## src/rtl/mips_bus_lsu.sv

```systemverilog
// MIPS load/store unit driving a single Avalon-MM master port.
// One request in flight: accept in IDLE, transfer in BUS, one-cycle pulse in RESP.
module mips_bus_lsu #(
  parameter int ADDR_W     = 32,
  parameter int WAIT_LIMIT = 16
) (
  input  logic              clk,
  input  logic              reset,
  input  logic              req_valid,
  output logic              req_ready,
  input  logic [3:0]        req_op,
  input  logic [ADDR_W-1:0] req_addr,
  input  logic [31:0]       req_wdata,
  input  logic [31:0]       req_rt_old,
  output logic              resp_valid,
  output logic [31:0]       resp_data,
  output logic              resp_err,
  output logic [ADDR_W-1:0] address,
  output logic              read,
  output logic              write,
  input  logic              waitrequest,
  output logic [31:0]       writedata,
  output logic [3:0]        byteenable,
  input  logic [31:0]       readdata
);
  typedef enum logic [1:0] {IDLE, BUS, RESP} state_t;

  localparam logic [3:0] OP_LW = 4'd0, OP_LH = 4'd1, OP_LHU = 4'd2, OP_LB = 4'd3,
                         OP_LBU = 4'd4, OP_LWL = 4'd5, OP_LWR = 4'd6, OP_SW = 4'd7,
                         OP_SH = 4'd8, OP_SB = 4'd9;

  state_t            state_q, state_d;
  logic [3:0]        op_q, op_d;
  logic [1:0]        k_q, k_d;
  logic [31:0]       rt_old_q, rt_old_d;
  logic [ADDR_W-1:0] address_q, address_d;
  logic              read_q, read_d, write_q, write_d;
  logic [31:0]       writedata_q, writedata_d;
  logic [3:0]        byteenable_q, byteenable_d;
  logic [7:0]        wait_cnt_q, wait_cnt_d;
  logic [31:0]       resp_data_q, resp_data_d;
  logic              resp_err_q, resp_err_d;

  logic              req_bad;
  logic [3:0]        req_be;
  logic [31:0]       req_wd;
  logic [31:0]       load_data;
  logic [31:0]       lane;
  logic [4:0]        sh;

  // Request decode: legality/alignment plus lane enables and replicated store data.
  always_comb begin
    req_bad = 1'b0;
    req_be  = 4'b1111;
    req_wd  = req_wdata;
    case (req_op)
      OP_LW, OP_SW:          req_bad = (req_addr[1:0] != 2'b00);
      OP_LH, OP_LHU, OP_SH: begin
        req_bad = req_addr[0];
        req_be  = 4'b0011 << req_addr[1:0];
        req_wd  = {2{req_wdata[15:0]}};
      end
      OP_LB, OP_LBU, OP_SB: begin
        req_be  = 4'b0001 << req_addr[1:0];
        req_wd  = {4{req_wdata[7:0]}};
      end
      OP_LWL, OP_LWR:        req_bad = 1'b0;
      default:               req_bad = 1'b1;
    endcase
  end

  // Load extraction and LWL/LWR merge against the old rt value.
  always_comb begin
    sh        = {k_q, 3'b000};
    lane      = readdata >> sh;
    load_data = readdata;
    case (op_q)
      OP_LH:   load_data = {{16{lane[15]}}, lane[15:0]};
      OP_LHU:  load_data = {16'h0000, lane[15:0]};
      OP_LB:   load_data = {{24{lane[7]}}, lane[7:0]};
      OP_LBU:  load_data = {24'h000000, lane[7:0]};
      OP_LWL:  load_data = (readdata << (5'd24 - sh)) |
                           (rt_old_q & (32'hFFFF_FFFF >> ({1'b0, sh} + 6'd8)));
      OP_LWR:  load_data = (readdata >> sh) | (rt_old_q & ~(32'hFFFF_FFFF >> sh));
      default: load_data = readdata;
    endcase
  end

  always_comb begin
    state_d      = state_q;
    op_d         = op_q;
    k_d          = k_q;
    rt_old_d     = rt_old_q;
    address_d    = address_q;
    read_d       = read_q;
    write_d      = write_q;
    writedata_d  = writedata_q;
    byteenable_d = byteenable_q;
    wait_cnt_d   = wait_cnt_q;
    resp_data_d  = resp_data_q;
    resp_err_d   = resp_err_q;
    case (state_q)
      IDLE: begin
        if (req_valid) begin
          op_d     = req_op;
          k_d      = req_addr[1:0];
          rt_old_d = req_rt_old;
          if (req_bad) begin
            state_d     = RESP;
            resp_err_d  = 1'b1;
            resp_data_d = 32'h0;
          end else begin
            state_d      = BUS;
            address_d    = {req_addr[ADDR_W-1:2], 2'b00};
            read_d       = (req_op <= OP_LWR);
            write_d      = (req_op >= OP_SW);
            writedata_d  = req_wd;
            byteenable_d = req_be;
            wait_cnt_d   = 8'd0;
          end
        end
      end
      BUS: begin
        if (waitrequest) begin
          // The WAIT_LIMIT-th stalled cycle ends the attempt.
          if (wait_cnt_q == 8'(WAIT_LIMIT - 1)) begin
            state_d     = RESP;
            read_d      = 1'b0;
            write_d     = 1'b0;
            resp_err_d  = 1'b1;
            resp_data_d = 32'h0;
          end else begin
            wait_cnt_d = wait_cnt_q + 8'd1;
          end
        end else begin
          state_d     = RESP;
          read_d      = 1'b0;
          write_d     = 1'b0;
          resp_err_d  = 1'b0;
          resp_data_d = write_q ? 32'h0 : load_data;
        end
      end
      RESP:    state_d = IDLE;
      default: state_d = IDLE;
    endcase
  end

  always_ff @(posedge clk or negedge reset) begin
    if (!reset) begin
      state_q      <= IDLE;
      op_q         <= 4'd0;
      k_q          <= 2'd0;
      rt_old_q     <= 32'h0;
      address_q    <= '0;
      read_q       <= 1'b0;
      write_q      <= 1'b0;
      writedata_q  <= 32'h0;
      byteenable_q <= 4'h0;
      wait_cnt_q   <= 8'd0;
      resp_data_q  <= 32'h0;
      resp_err_q   <= 1'b0;
    end else begin
      state_q      <= state_d;
      op_q         <= op_d;
      k_q          <= k_d;
      rt_old_q     <= rt_old_d;
      address_q    <= address_d;
      read_q       <= read_d;
      write_q      <= write_d;
      writedata_q  <= writedata_d;
      byteenable_q <= byteenable_d;
      wait_cnt_q   <= wait_cnt_d;
      resp_data_q  <= resp_data_d;
      resp_err_q   <= resp_err_d;
    end
  end

  assign req_ready  = (state_q == IDLE);
  assign resp_valid = (state_q == RESP);
  assign resp_data  = resp_data_q;
  assign resp_err   = resp_err_q;
  assign address    = address_q;
  assign read       = read_q;
  assign write      = write_q;
  assign writedata  = writedata_q;
  assign byteenable = byteenable_q;
endmodule

```

## config.mk

```make
export PLATFORM = ihp-sg13g2
export DESIGN_NAME = mips_bus_lsu
export DESIGN_NICKNAME = d
export VERILOG_FILES = /design/src/rtl/mips_bus_lsu.sv
export SDC_FILE = /design/constraint.sdc
export NUM_CORES = 1
export LEC_CHECK = 0
export ABC_AREA = 1
export BUFFER_PORTS_ARGS = -buffer_cell sg13g2_buf_4
export CELL_PAD_IN_SITES_DETAIL_PLACEMENT = 1
export CELL_PAD_IN_SITES_GLOBAL_PLACEMENT = 2
export CORE_AREA = 20 20 263 205
export DETAILED_ROUTE_END_ITERATION = 12
export DIE_AREA = 0 0 283 225
export PLACE_DENSITY = 0.95
export SYNTH_ARGS = -nofsm -noshare
export SYNTH_HDL_FRONTEND = slang
export SYNTH_SLANG_ARGS = --single-unit
export TNS_END_PERCENT = 20
```

## constraint.sdc

```tcl
create_clock -name clk -period 1.95 [get_ports clk]
set_input_delay 0 -clock clk [delete_from_list [all_inputs] [get_ports clk]]
set_output_delay 0 -clock clk [all_outputs]
set_load 0.005 [all_outputs]
```

==> results of run 1 <==
## synth_stat cells
cell type / number / area, um^2
sg13g2_a21oi_1: 23 / 209
sg13g2_a21oi_2: 1 / 14.5
sg13g2_a22oi_1: 2 / 21.7
sg13g2_and2_1: 2 / 18.1
sg13g2_and3_1: 1 / 12.7
sg13g2_buf_1: 21 / 152
sg13g2_buf_16: 3 / 136
sg13g2_buf_2: 24 / 218
sg13g2_buf_4: 7 / 102
sg13g2_buf_8: 5 / 118
sg13g2_dfrbpq_1: 149 / 7300
sg13g2_inv_1: 80 / 435
sg13g2_inv_2: 4 / 29.0
sg13g2_inv_4: 1 / 10.9
sg13g2_mux2_1: 27 / 490
sg13g2_nand2_1: 456 / 3310
sg13g2_nand2_2: 65 / 708
sg13g2_nand2b_1: 9 / 81.6
sg13g2_nand3_1: 121 / 1100
sg13g2_nand4_1: 1 / 10.9
sg13g2_nor2_1: 55 / 399
sg13g2_nor2_2: 7 / 76.2
sg13g2_nor2b_1: 12 / 109
sg13g2_nor3_1: 7 / 63.5
sg13g2_nor4_1: 1 / 10.9
sg13g2_o21ai_1: 64 / 581
sg13g2_tielo: 1 / 7.26
## logic make-up (layout without fill, tap and decap cells)
kind of cell | count (synthesis) | after routing | synth area share, %
AOI/OAI and AO/OA | 90 | 90 | 5.25
buffers and inverters | 145 | 624 | 7.64
DFF | 149 | 149 | 46.4
muxes | 27 | 27 | 3.12
other | 1 | 2 | 0.0462
and+or+nand+nor | 737 | 737 | 37.5
## layer usage
| metal | up-vias | global-route usage, % | routed length (um) |
|---|---|---|---|
| Metal1 | 4690 | - | - |
| Metal2 | 4515 | 27.6 | 28800 |
| Metal3 | 204 | 16.3 | 21900 |
| Metal4 | 0 | 0.244 | 1640 |
| Metal5 | - | 0 | 0 |
## registers in the layout, indices dropped and copies added, names as in the netlist
register	flops
write	1
read	1
op_q	4
resp_data	32
resp_err	1
state_q	2
writedata	32
address	30
byteenable	4
k_q	2
rt_old_q	32
wait_cnt_q	8
## worst max-delay path: cells and delay by family (launching register included)
kind | cells | cell delay (ns)
buffers and inverters | 4 | 0.61
and+or+nand+nor | 3 | 0.49
AOI/OAI and AO/OA | 1 | 0.23
DFF | 1 | 0.21
## report_power, final
group	switching [mW]	internal [mW]
combinational	2.78	2.38
sequential	0.635	6.01
clock	1.19	2.45
## metrics by stage
stage	total power, mW	hold WS, ns	utilization [%]	area [um^2]	instances
finish	15.5	0.0221	52.1	22900	1629
global route	16.3	0.00136	52.1	22900	1629
CTS	15.3	0.00274	52.0	22900	1626
detailed placement	11.5	0.180	43.9	19300	1444
global placement	11.4	0.174	43.9	19300	1444
floorplan	9.13	0.0970	-	15700	1150
## cell usage in the layout, fill, tap and decap left out
cell type	n
sg13g2_nor3_1	7
sg13g2_nor2_2	7
sg13g2_inv_1	91
sg13g2_nor2b_1	12
sg13g2_dfrbpq_1	149
sg13g2_inv_2	4
sg13g2_buf_16	16
sg13g2_nand2b_1	9
sg13g2_nand3_1	121
sg13g2_nor4_1	1
sg13g2_buf_4	238
sg13g2_mux2_1	27
sg13g2_nand2_1	456
sg13g2_tielo	2
sg13g2_a22oi_1	2
sg13g2_inv_4	1
sg13g2_nor2_1	55
sg13g2_and3_1	1
sg13g2_o21ai_1	64
sg13g2_dlygate4sd3_1	125
sg13g2_buf_1	106
sg13g2_buf_8	33
sg13g2_a21oi_2	1
sg13g2_nand2_2	65
sg13g2_a21oi_1	23
sg13g2_and2_1	2
sg13g2_nand4_1	1
sg13g2_buf_2	10
## worst min-delay path by stage
stage,slack [ns],end
final,0.02,resp_err
after global placement,0.17,address[3]
after detailed placement,0.18,address[24]
after CTS,0.003,resp_data[7]
after global routing,0.001,resp_data[8]
after floorplan,0.1,address[10]
## cell type report
class / instances / area, um^2
fillers: 3055 / 21100
flip-flops and latches: 149 / 7300
multi-input cells: 854 / 7210
repair buffers: 479 / 6360
clock buffers: 49 / 1500
inverters: 85 / 475
clock inverters: 11 / 59.9
tie cells: 2 / 14.5
==> summary by stage, run 1 <==
Setup path
The highest cell delay on the worst timing path is 0.24 ns. The highest-delay cell along the critical path is sg13g2_nand2_1. Walking the worst path, the cells encountered are nor2_2, nand2_1, inv_1, nand3_1, buf_2, buf_1, buf_1, o21ai_1. Of all nets on the critical path, the largest fanout is 8. The data required time of the worst path is 2.16 ns. The setup path with the least slack is of type reg2reg. The endpoint identified for the worst register-to-register timing path is address[2]. The launch point of the critical path is state_q[0].

For the worst setup path, the data arrival time is 1.91 ns. The nature of the critical path startpoint is a flip-flop. In this design, the critical path's most frequently occurring cell is sg13g2_buf_1. For flop-to-flop paths, the worst setup slack is 0.24 ns. The number of cells on the worst reg-to-reg path is 8. The endpoint of the worst setup timing path is address[2]. STA classifies the critical path endpoint as a flip-flop. The worst register-to-register path begins at state_q[0].

Global route
The global route total overflow is 0. The number of antenna violations at the first check in global routing is 0. The global-route usage over all layers is 10.7%.

The via count of the first global-routing pass was 10100. The wire length of the first global-routing pass is 77.7 mm. Entering global routing, the biggest net connects 17 pins.

STA
The accumulated negative setup slack is 0 ns. Setup slack closes at 0.241 ns. The number of hold-slack violations in the final timing report is 0. The final setup skew is 0.0274 ns. The relative max-transition margin is 81.5%.

The final-report max-slew violation count is 0. The maximum operating frequency is 0.585 GHz. The setup-violating endpoint count in the final report is 0. The number of max-fanout violations in the final report came to 1. The measured slew at the worst slew-check pin is 0.465 ns. The routed design could run at a clock period as short as 1.71 ns. Setup repair after global routing left no endpoint under its margin. Dividing the final minimum period by the clock period gives 87.7%.

Clock network
The deepest level of the CTS H-tree is 5. TritonCTS built the clock tree. Clock-pin slew was measured on the worst setup and hold paths at 0.03 ns. The number of post-CTS setup repair buffers is 0. At the later pin of the worst-skew pair, clock insertion delay measures 0.38 ns. In this run the deepest clock path goes through 3 buffers. TritonCTS created 49 clock buffers. The clock drives 149 sinks. After clock tree synthesis, the repair step resized 0 gates.

The post-cts hold buffer count is 122. The buffer cell driving the clock tree root is sg13g2_buf_8.

Run status
The final reports fail on fanout limit. The flow ran to the end, but the final reports show violations.

Finish
The area added between synthesis and finish is 45.8%. The number of inserted diodes is 0. For this run, the post-layout net count is 1756. The post-route netlist has 23.0% of its cells at a drive strength greater than 1.

Synthesis
The number of warnings printed during yosys synthesis is 1. Synthesis instantiated 27 different standard cells from the library. Dividing the synthesized area by the synthesized cell count gives 13.7 um^2. The cell count after synthesis came out at 1149. The post-synthesis sequential area ratio is 46.4%.

After synthesis the netlist holds a flip-flop and latch count of 149. The synthesized netlist occupies a cell area of 15700 um^2.

Run
The number of max-cap violations is 0.

Power
IR analysis of the VDD net gives a maximum drop of 28900 uV. The power per unit of standard cell area is 674 nW/um^2. The total leakage power is 1350 nW.

Drt
After detailed routing, the number of remaining DRC violations is 0. Across all layers, the routed design uses 9409 vias. The number of DRC violations after detailed-routing iteration 0 is 343. The vias per cell is 5.78.

The count of nets left with antenna violations once routing finished came out at 0. The routed wire length is 52.4 mm. The first detailed-routing pass took 4 iterations.

After detailed routing, the average wire length per cell comes to 32.2 um.

Floorplanning
The number of tap cells added at floorplan is 0. From left edge to right edge, the die measures 283 um. The starting density of the core is 35.7%. For this design the top-level I/O count stands at 241.

The die area is 63700 um^2. The floorplan has 48 rows. The floorplan step set the die height to 225 um.

After floorplanning, the core was sized to cover 44000 um^2.

Placed design
At the end of routability-driven placement, the weighted congestion stood at 0.530. The worst slack at placement is 0.354 ns. The count of buffers from port buffering is 238. Detailed placement finished with a half-perimeter wire length of 38.3 mm.

Hold path
Along the worst hold path, the cell count comes to 5. The path class of the tightest hold or removal check is in2reg. The beginning of the worst hold path is waitrequest.
(Power assumes the default switching activity.)
==> inputs of run 2 (changes only) <==
- CORE_AREA: 20 20 263 205 -> 20 20 230 233
- DIE_AREA: 0 0 283 225 -> 0 0 250 253
==> run 2 against run 1 <==
Critical endpoint is now writedata[24]. Final cell count is 0.12% lower. Critical path type is now in2reg. Total power is 0.98% lower. Clock skew down 0.015 ns. The flow still finishes with violations (fanout limit).
==> summary by stage, run 2 (same netlist as run 1, synthesis figures left out) <==
Drt
The wire length on Metal4 was 1.64 mm (-0.18%). The total number of vias is 9394 (-0.16%). The routed wire length is 50.9 mm (-2.9%).

The average wire per standard cell was 31.3 um (-2.8%). The number of DRC violations after detailed-routing iteration 0 is 575 (+68%). The highest signal layer in the routed design is Metal4.

The Metal3 wire length is 22.1 mm (+0.65%). The vias per cell is 5.77 (about the same). The first-pass iteration count of the detailed router is 4 (unchanged).

The length of routed wiring on Metal2 is 27.2 mm (-5.7%). The detailed-route DRC error count came to 0 (unchanged). The post-detailed-route count of antenna-violating nets is 0 (unchanged).

Floorplanning
The core outline area was 43600 um^2 (-0.85%). The number of top-level design ports is 241 (unchanged). The placement row count is 55 (+15%).

The vertical die dimension is 253 um (+12%). The die area is 63300 um^2 (-0.67%). The starting density of the core was 36.0% (+0.30 points). The die width is 250 um (-12%). The number of tap cells added at floorplan is 0 (unchanged).

Global route
The global route total overflow is 0 (unchanged). The number of antenna violations at the first check in global routing is 0 (unchanged). The wire length of the first global-routing pass was 76.1 mm (-2.0%). The via count of the first global-routing pass was 9859 (-2.2%).

The largest net degree at the start of global routing is 17 (unchanged). The global-route usage over all layers is 10.6% (-0.13 points).

Finish
The library cell used most frequently in the layout, excluding fill and tap cells, is sg13g2_nand2_1. The share of layout cells above drive strength 1 came to 23.5% (+0.52 points). The number of inserted diodes is 0 (unchanged). In the layout the commonest cells are 456 x sg13g2_nand2_1, 238 x sg13g2_buf_4, 149 x sg13g2_dfrbpq_1. The filler cell count in the final layout is 3024 (-1.0%).

The number of nets in the final layout was 1754 (-0.11%). The area added between synthesis and finish is 46.0%.

Clock network
The clock buffer count from CTS is 49 (unchanged). The number of post-CTS setup repair buffers was 0 (unchanged). The clock tree buffer depth is 3 (unchanged).

The insertion delay of the later-clocked pin in the worst-skew pair came to 0.38 ns (about the same). The deepest level of the CTS H-tree came to 5 (unchanged). The CTS sink count is 149 (unchanged).

The tree is rooted in a sg13g2_buf_8. The CTS tree is done. The clock transition at the registers of the reported paths is 0.03 ns (about the same). The post-cts hold buffer count was 123 (+0.82%). The post-CTS resize count is 0 (unchanged).

Setup path
On the critical path the largest part of the delay comes from buffers and inverters. The critical path data arrival time was 1.95 ns (+0.04 ns). The endpoint identified for the worst register-to-register timing path is resp_data[23]. The endpoint kind of the worst setup timing path is a flip-flop. Tracing the worst setup path back leads to its startpoint at req_op[3].

The highest cell delay on the worst timing path was 0.38 ns (+0.14 ns). In this run the critical register-to-register path is launched from state_q[1]. The depth of the critical timing path with buffers and inverters included is 14 (+6). Traced cell by cell, the critical path runs through dlygate4sd3_1, buf_4, nor2_1, nand2_1, nand2_1, nand2_1, nand2_1, nor2_2, buf_1, nand2_1, nand2_1, dlygate4sd3_1, nand2_1, nand2_1. The data required time of the worst path is 2.20 ns (+0.04 ns). The critical path ends at writedata[24]. The highest-delay cell along the critical path is sg13g2_dlygate4sd3_1. The critical path in this run is classified as in2reg. STA classifies the critical path startpoint as a primary input. The reg-to-reg setup timing slack is 0.35 ns (+0.11 ns).

Among the stages of the critical path, the cell type that occurs most often is sg13g2_nand2_1. The cell count of the worst reg-to-reg path is 10 (+2). The critical-path maximum fanout was 8 (unchanged). The number of buffers and inverters on the critical path is 4 (unchanged).

Power
The overall power after layout is 15.3 mW (-0.98%). The total leakage power is 1320 nW (-2.1%). The clock share of power came to 23.3% (-0.3 points). The combinational power share is 33.1% (-0.3 points).

The proportion of power drawn by flip-flops and latches came to 43.6% (+0.6 points). The power per unit of standard cell area is 667 nW/um^2 (-1.1%). The net switching component of the power came to 4.45 mW (-3.5%).

The internal portion of total power is 10.9 mW (about the same). The switching power as a share of total power is 29.1% (-0.75 points). The worst vdd rail ir drop came to 19500 uV (-33%).

Run status
The checks that failed: fanout limit. The run finished, with violations left.

STA
The maximum operating frequency is 0.588 GHz (+0.53%). The post-route fraction of the period consumed by the critical path is 87.2% (-0.46 points). The final-report max-slew violation count is 0 (unchanged). The final setup skew is 0.0120 ns (-0.0154 ns). The number of max-fanout violations in the final report is 1 (unchanged). The number of hold-slack violations in the final timing report is 0 (unchanged). The time the worst path needs with I/O delays and setup is 1.70 ns (-0.00893 ns).

Setup repair after global routing left no endpoint under its margin. The accumulated negative setup slack was 0 ns (unchanged). The setup-violating endpoint count in the final report is 0 (unchanged). The measured slew at the worst slew-check pin came to 0.448 ns (-0.0167 ns). The relative max-transition margin is 82.1% (+0.67 points).

Placed design
The estimated wirelength of the detail-placed design came to 37.0 mm (-3.3%). The count of buffers from port buffering came to 238 (unchanged). The weighted congestion reported at the end of routability-driven placement was 0.590 (+11%).

Run
The number of max-cap violations came to 0 (unchanged).

Hold path
The worst hold path belongs to the class in2reg.
run 2: changes by cell type in the layout (fill, tap and decap cells not counted):
cell                  change
sg13g2_buf_1              -8
sg13g2_dlygate4sd3_1      -2
sg13g2_buf_2              +5
sg13g2_buf_8              +3
run 2: power groups by stage:
stage               Sequential, mW  Clock, mW  Combinational [mW]
global placement              6.64          0                4.71
detailed placement            6.66          0                4.83
CTS                           6.65       3.59                5.01
finish                        6.67       3.57                5.07
floorplan                     6.46          0                2.67
global route                  6.78       3.75                5.61
run 2: per-stage QoR:
step / worst slack (ns) / utilization (%) / hold slack (ns) / area (um^2) / std cells
final: 0.249 / 52.6 / 0.0289 / 22900 / 1627
after detailed placement: 0.384 / 44.4 / 0.177 / 19400 / 1444
after global placement: 0.389 / 44.4 / 0.175 / 19400 / 1444
after floorplan: 0.818 / - / 0.0970 / 15700 / 1150
after global routing: 0.142 / 52.6 / 0.0117 / 22900 / 1627
after CTS: 0.365 / 52.6 / 0.00977 / 22900 / 1627
run 2: worst min-delay path by stage:
stage                 startpoint       endpoint  slack [ns]  cells after the start
floorplan                  reset    address[10]         0.1                      0
global placement    req_addr[31]    address[31]        0.18                      3
detailed placement   req_addr[5]     address[5]        0.18                      3
CTS                 readdata[12]  resp_data[12]        0.01                      7
global route        readdata[12]  resp_data[12]        0.01                      7
finish               readdata[9]   resp_data[9]        0.03                      7
run 2: area by class of cell:
type / instances / area [um^2] / share of cell area [%]
clock buffers: 49 / 1500 / 6.55
clock inverters: 11 / 59.9 / 0.261
inverters: 85 / 475 / 2.07
multi-input cells: 854 / 7210 / 31.4
flip-flops and latches: 149 / 7300 / 31.8
tie cells: 2 / 14.5 / 0.0633
repair buffers: 477 / 6380 / 27.8
run 2: tightest hold or removal path, stage by stage:
cell	delay (ns)
sg13g2_buf_4	0.07
sg13g2_nand3_1	0.08
sg13g2_nand2_1	0.04
sg13g2_nor2_1	0.04
sg13g2_nand3_1	0.04
sg13g2_nand2_1	0.04
sg13g2_nand2_1	0.03
run 2: per-layer routing:
layer / track usage [%] / up-vias
Metal5: 0 / -
Metal4: 0.217 / 0
Metal3: 16.0 / 229
Metal2: 27.3 / 4475
Metal1: - / 4690
==> inputs of run 3 (changes only) <==
- ABC_AREA: 1 -> default
- CORE_AREA: 20 20 230 233 -> 20 20 213 216
- DIE_AREA: 0 0 250 253 -> 0 0 233 236
- MAX_ROUTING_LAYER: default -> Metal4
- PLACE_DENSITY: 0.95 -> 0.87
==> run 3 against run 2 <==
The run still ends with fanout limit unresolved. Sequential cell count is the same. Via count decreased by 20%. Critical path type is now reg2reg. Non-clock buffer count shrank 13. Highest routed layer unchanged. Global-route usage increased by 4.6 points. Die area shrank 13%. Synthesized area fell by 9.5%.
==> summary by stage, run 3 <==
Drt
The average wire per standard cell is 38.3 um (+23%). The total number of vias is 7476 (-20%). The first-pass iteration count of the detailed router came to 5 (+1).

The detailed-route DRC error count is 0 (unchanged). The vias per cell is 6.28 (+8.7%). The number of DRC violations after detailed-routing iteration 0 was 418 (-27%). The post-detailed-route count of antenna-violating nets came to 0 (unchanged). The routed wire length was 45.6 mm (-10%).

Global route
The global routing stage identified its most utilized layer as Metal2. The via count of the first global-routing pass is 8180 (-17%). The Metal2 track demand over resource in global routing is 27.0% (-0.29 points). The largest net degree at the start of global routing came to 17 (unchanged). The number of antenna violations at the first check in global routing is 0 (unchanged). The wire length of the first global-routing pass was 67.2 mm (-12%). The Metal3 capacity usage during global routing is 17.6% (+1.6 points).

The global-route usage over all layers came to 15.2% (+4.6 points). The Metal4 track demand over resource in global routing is 0.249% (+0.032 points). The global route total overflow is 0 (unchanged).

Synthesis
The flop and latch count out of synthesis is 149 (unchanged). The unique cell type count in the Yosys netlist is 36 (+33%). The number of warnings printed during yosys synthesis came to 1 (unchanged). The area share of the leading cell type in the synthesized netlist came to 51.3% (+4.9 points). In the synthesized netlist, the cells that appear most often are 149 x sg13g2_dfrbpq_1, 127 x sg13g2_mux2_1, 61 x sg13g2_a21oi_1. Among all cell types in the netlist, the one instantiated most often is sg13g2_dfrbpq_1.

By area the synthesized netlist is led by sg13g2_dfrbpq_1 51%, sg13g2_mux2_1 16%, sg13g2_a21oi_1 3.9%. The post-synthesis sequential area ratio is 51.3% (+4.9 points). The most instantiated flip-flop cell in the synthesis netlist is sg13g2_dfrbpq_1. The synthesized cell area is 14200 um^2 (-9.5%). The synthesized area divided by synthesized cell count came to 19.5 um^2 (+42%). Of all cell types, the one taking the most synthesized area is sg13g2_dfrbpq_1. The synthesized instance count came to 731 (-36%).

Floorplanning
The number of tap cells added at floorplan is 0 (unchanged). The core outline area is 37100 um^2 (-15%). The starting density of the core is 38.3% (+2.3 points). The placement row count is 51 (-7.3%). The number of top-level design ports was 241 (unchanged). The die area came to 55000 um^2 (-13%). The die width is 233 um (-6.8%). The vertical die dimension is 236 um (-6.7%).

Run status
The checks that failed: fanout limit. The flow ran to the end, but the final reports show violations.

STA
The final-report max-slew violation count is 0 (unchanged). The number of max-fanout violations in the final report is 1 (unchanged). The measured slew at the worst slew-check pin came to 0.520 ns (+0.0715 ns). The relative max-transition margin is 79.3% (-2.9 points). Setup repair after global routing could not meet its margin everywhere.

The maximum operating frequency is 0.536 GHz (-8.8%). The setup-violating endpoint count in the final report is 0 (unchanged). The final hold slack is 0.00633 ns (-0.0226 ns). The time the worst path needs with I/O delays and setup is 1.86 ns (+0.164 ns). The final setup skew is 0.0159 ns (+0.00393 ns).

The number of hold-slack violations in the final timing report is 0 (unchanged). The post-route fraction of the period consumed by the critical path came to 95.6% (+8.4 points).

Hold path
In this run the worst hold path is classified as in2reg. The worst hold path terminates at resp_data[23]. The depth of the worst hold-timing path is 5 (-2).

The beginning of the worst hold path is readdata[23].

Finish
Compared with the post-synthesis result, the final layout area differs by 50.8%. The number of inserted diodes is 0 (unchanged). The share of layout cells above drive strength 1 was 25.2% (+1.6 points). The number of nets in the final layout is 1318 (-25%). The final standard cell utilization of the core is 57.8% (+5.2 points). The leading cell type in the layout, fill and taps excluded is sg13g2_buf_4. The library cells used most frequently in the layout, excluding fill and tap cells, are 238 x sg13g2_buf_4, 149 x sg13g2_dfrbpq_1, 136 x sg13g2_dlygate4sd3_1.

Placed design
The estimated wirelength of the detail-placed design was 31.6 mm (-15%). The count of buffers from port buffering is 238 (unchanged). The weighted congestion reported at the end of routability-driven placement came to 0.781 (+32%).

Setup path
The cell count of the worst reg-to-reg path is 9 (-1). Tracing the worst setup path back leads to its startpoint at op_q[1]. The data required time of the worst path is 2.19 ns (about the same). The critical path data arrival time is 2.11 ns (+0.16 ns).

The nature of the critical path startpoint is a flip-flop. The end of the worst register-to-register path is resp_data[21]. In this run the critical register-to-register path is launched from op_q[1]. The critical-path maximum fanout came to 8 (unchanged). The reg-to-reg setup timing slack is 0.09 ns (-0.26 ns).

STA classifies the critical path endpoint as a flip-flop. The worst setup path category is reg2reg.

Power
The total leakage power is 1080 nW (-18%). The power per unit of standard cell area was 666 nW/um^2 (-0.10%). The worst vdd rail ir drop is 10200 uV (-48%).

Clock network
The clock buffer count from CTS was 49 (unchanged). The clock transition at the registers of the reported paths is 0.03 ns (about the same). The buffer cell driving the clock tree root is sg13g2_buf_8. The insertion delay of the later-clocked pin in the worst-skew pair is 0.38 ns (about the same).

The number of post-CTS setup repair buffers is 0 (unchanged). The clock tree buffer depth is 3 (unchanged). The CTS sink count is 149 (unchanged). The deepest level of the CTS H-tree is 5 (unchanged).

The CTS tree is done.

Run
The number of max-cap violations is 0 (unchanged).
[run 3: area by class of cell]
cell class / count / area (um^2)
timing repair buffer: 464 / 6340
multi-input combinational: 493 / 6110
sequential: 149 / 7300
clock inverter: 11 / 59.9
inverter: 23 / 131
fill: 2239 / 15600
tie: 2 / 14.5
clock buffer: 49 / 1500
[run 3: worst max-delay path by stage]
stage                    endpoint  slack (ns)  cells after the start
floorplan           resp_data[10]        0.63                      8
global placement    resp_data[13]        0.38                      7
detailed placement  resp_data[14]        0.35                      7
CTS                 resp_data[19]        0.09                      8
global route        resp_data[21]      -0.008                      9
finish              resp_data[21]        0.09                      9
[run 3: worst max-delay path, stage by stage, from the launching register on]
cell,delay (ns)
sg13g2_dfrbpq_1,0.23
sg13g2_buf_1,0.17
sg13g2_nand2b_1,0.17
sg13g2_nor3_2,0.28
sg13g2_buf_1,0.21
sg13g2_a22oi_1,0.12
sg13g2_nand4_1,0.07
sg13g2_dlygate4sd3_1,0.39
sg13g2_o21ai_1,0.06
sg13g2_o21ai_1,0.04
[run 3: power breakdown]
group | switching (mW) | internal, mW | total (mW)
combinational | 1.88 | 2.40 | 4.29
clock | 1.13 | 2.45 | 3.58
sequential | 0.607 | 5.83 | 6.43
[run 3: layer usage]
| metal | vias up | wire length [um] | share of wire (%) |
|---|---|---|---|
| Metal5 | - | 0 | 0 |
| Metal4 | 0 | 1100 | 2.4 |
| Metal3 | 135 | 21100 | 46 |
| Metal2 | 3660 | 23500 | 51 |
| Metal1 | 3681 | - | - |
[run 3: cells by family after synthesis]
family	Yosys count	synth area share [%]
xor gates and xnor gates	1	0.102
other	1	0.0510
and+or+nand+nor	165	10.5
muxes	135	18.3
DFF	149	51.3
buffers and inverters	88	5.67
AOI/OAI and AO/OA	192	14.0
[run 3: stage by stage]
stage	TNS, ns	power [mW]	cell area [um^2]	setup slack, ns	std cells
after floorplan	0	8.42	14200	0.629	732
after global placement	0	10.2	17700	0.375	995
after detailed placement	0	10.3	17700	0.346	995
after CTS	0	14.1	21500	0.0893	1191
after global routing	-0.00807	14.9	21500	-0.00807	1191
final	0	14.3	21500	0.0852	1191
[run 3: timing repair]
item,CTS,global route
setup endpoints to repair,0,3
gates resized for setup,0,1
hold endpoints to repair,140,0
hold buffers,136,0
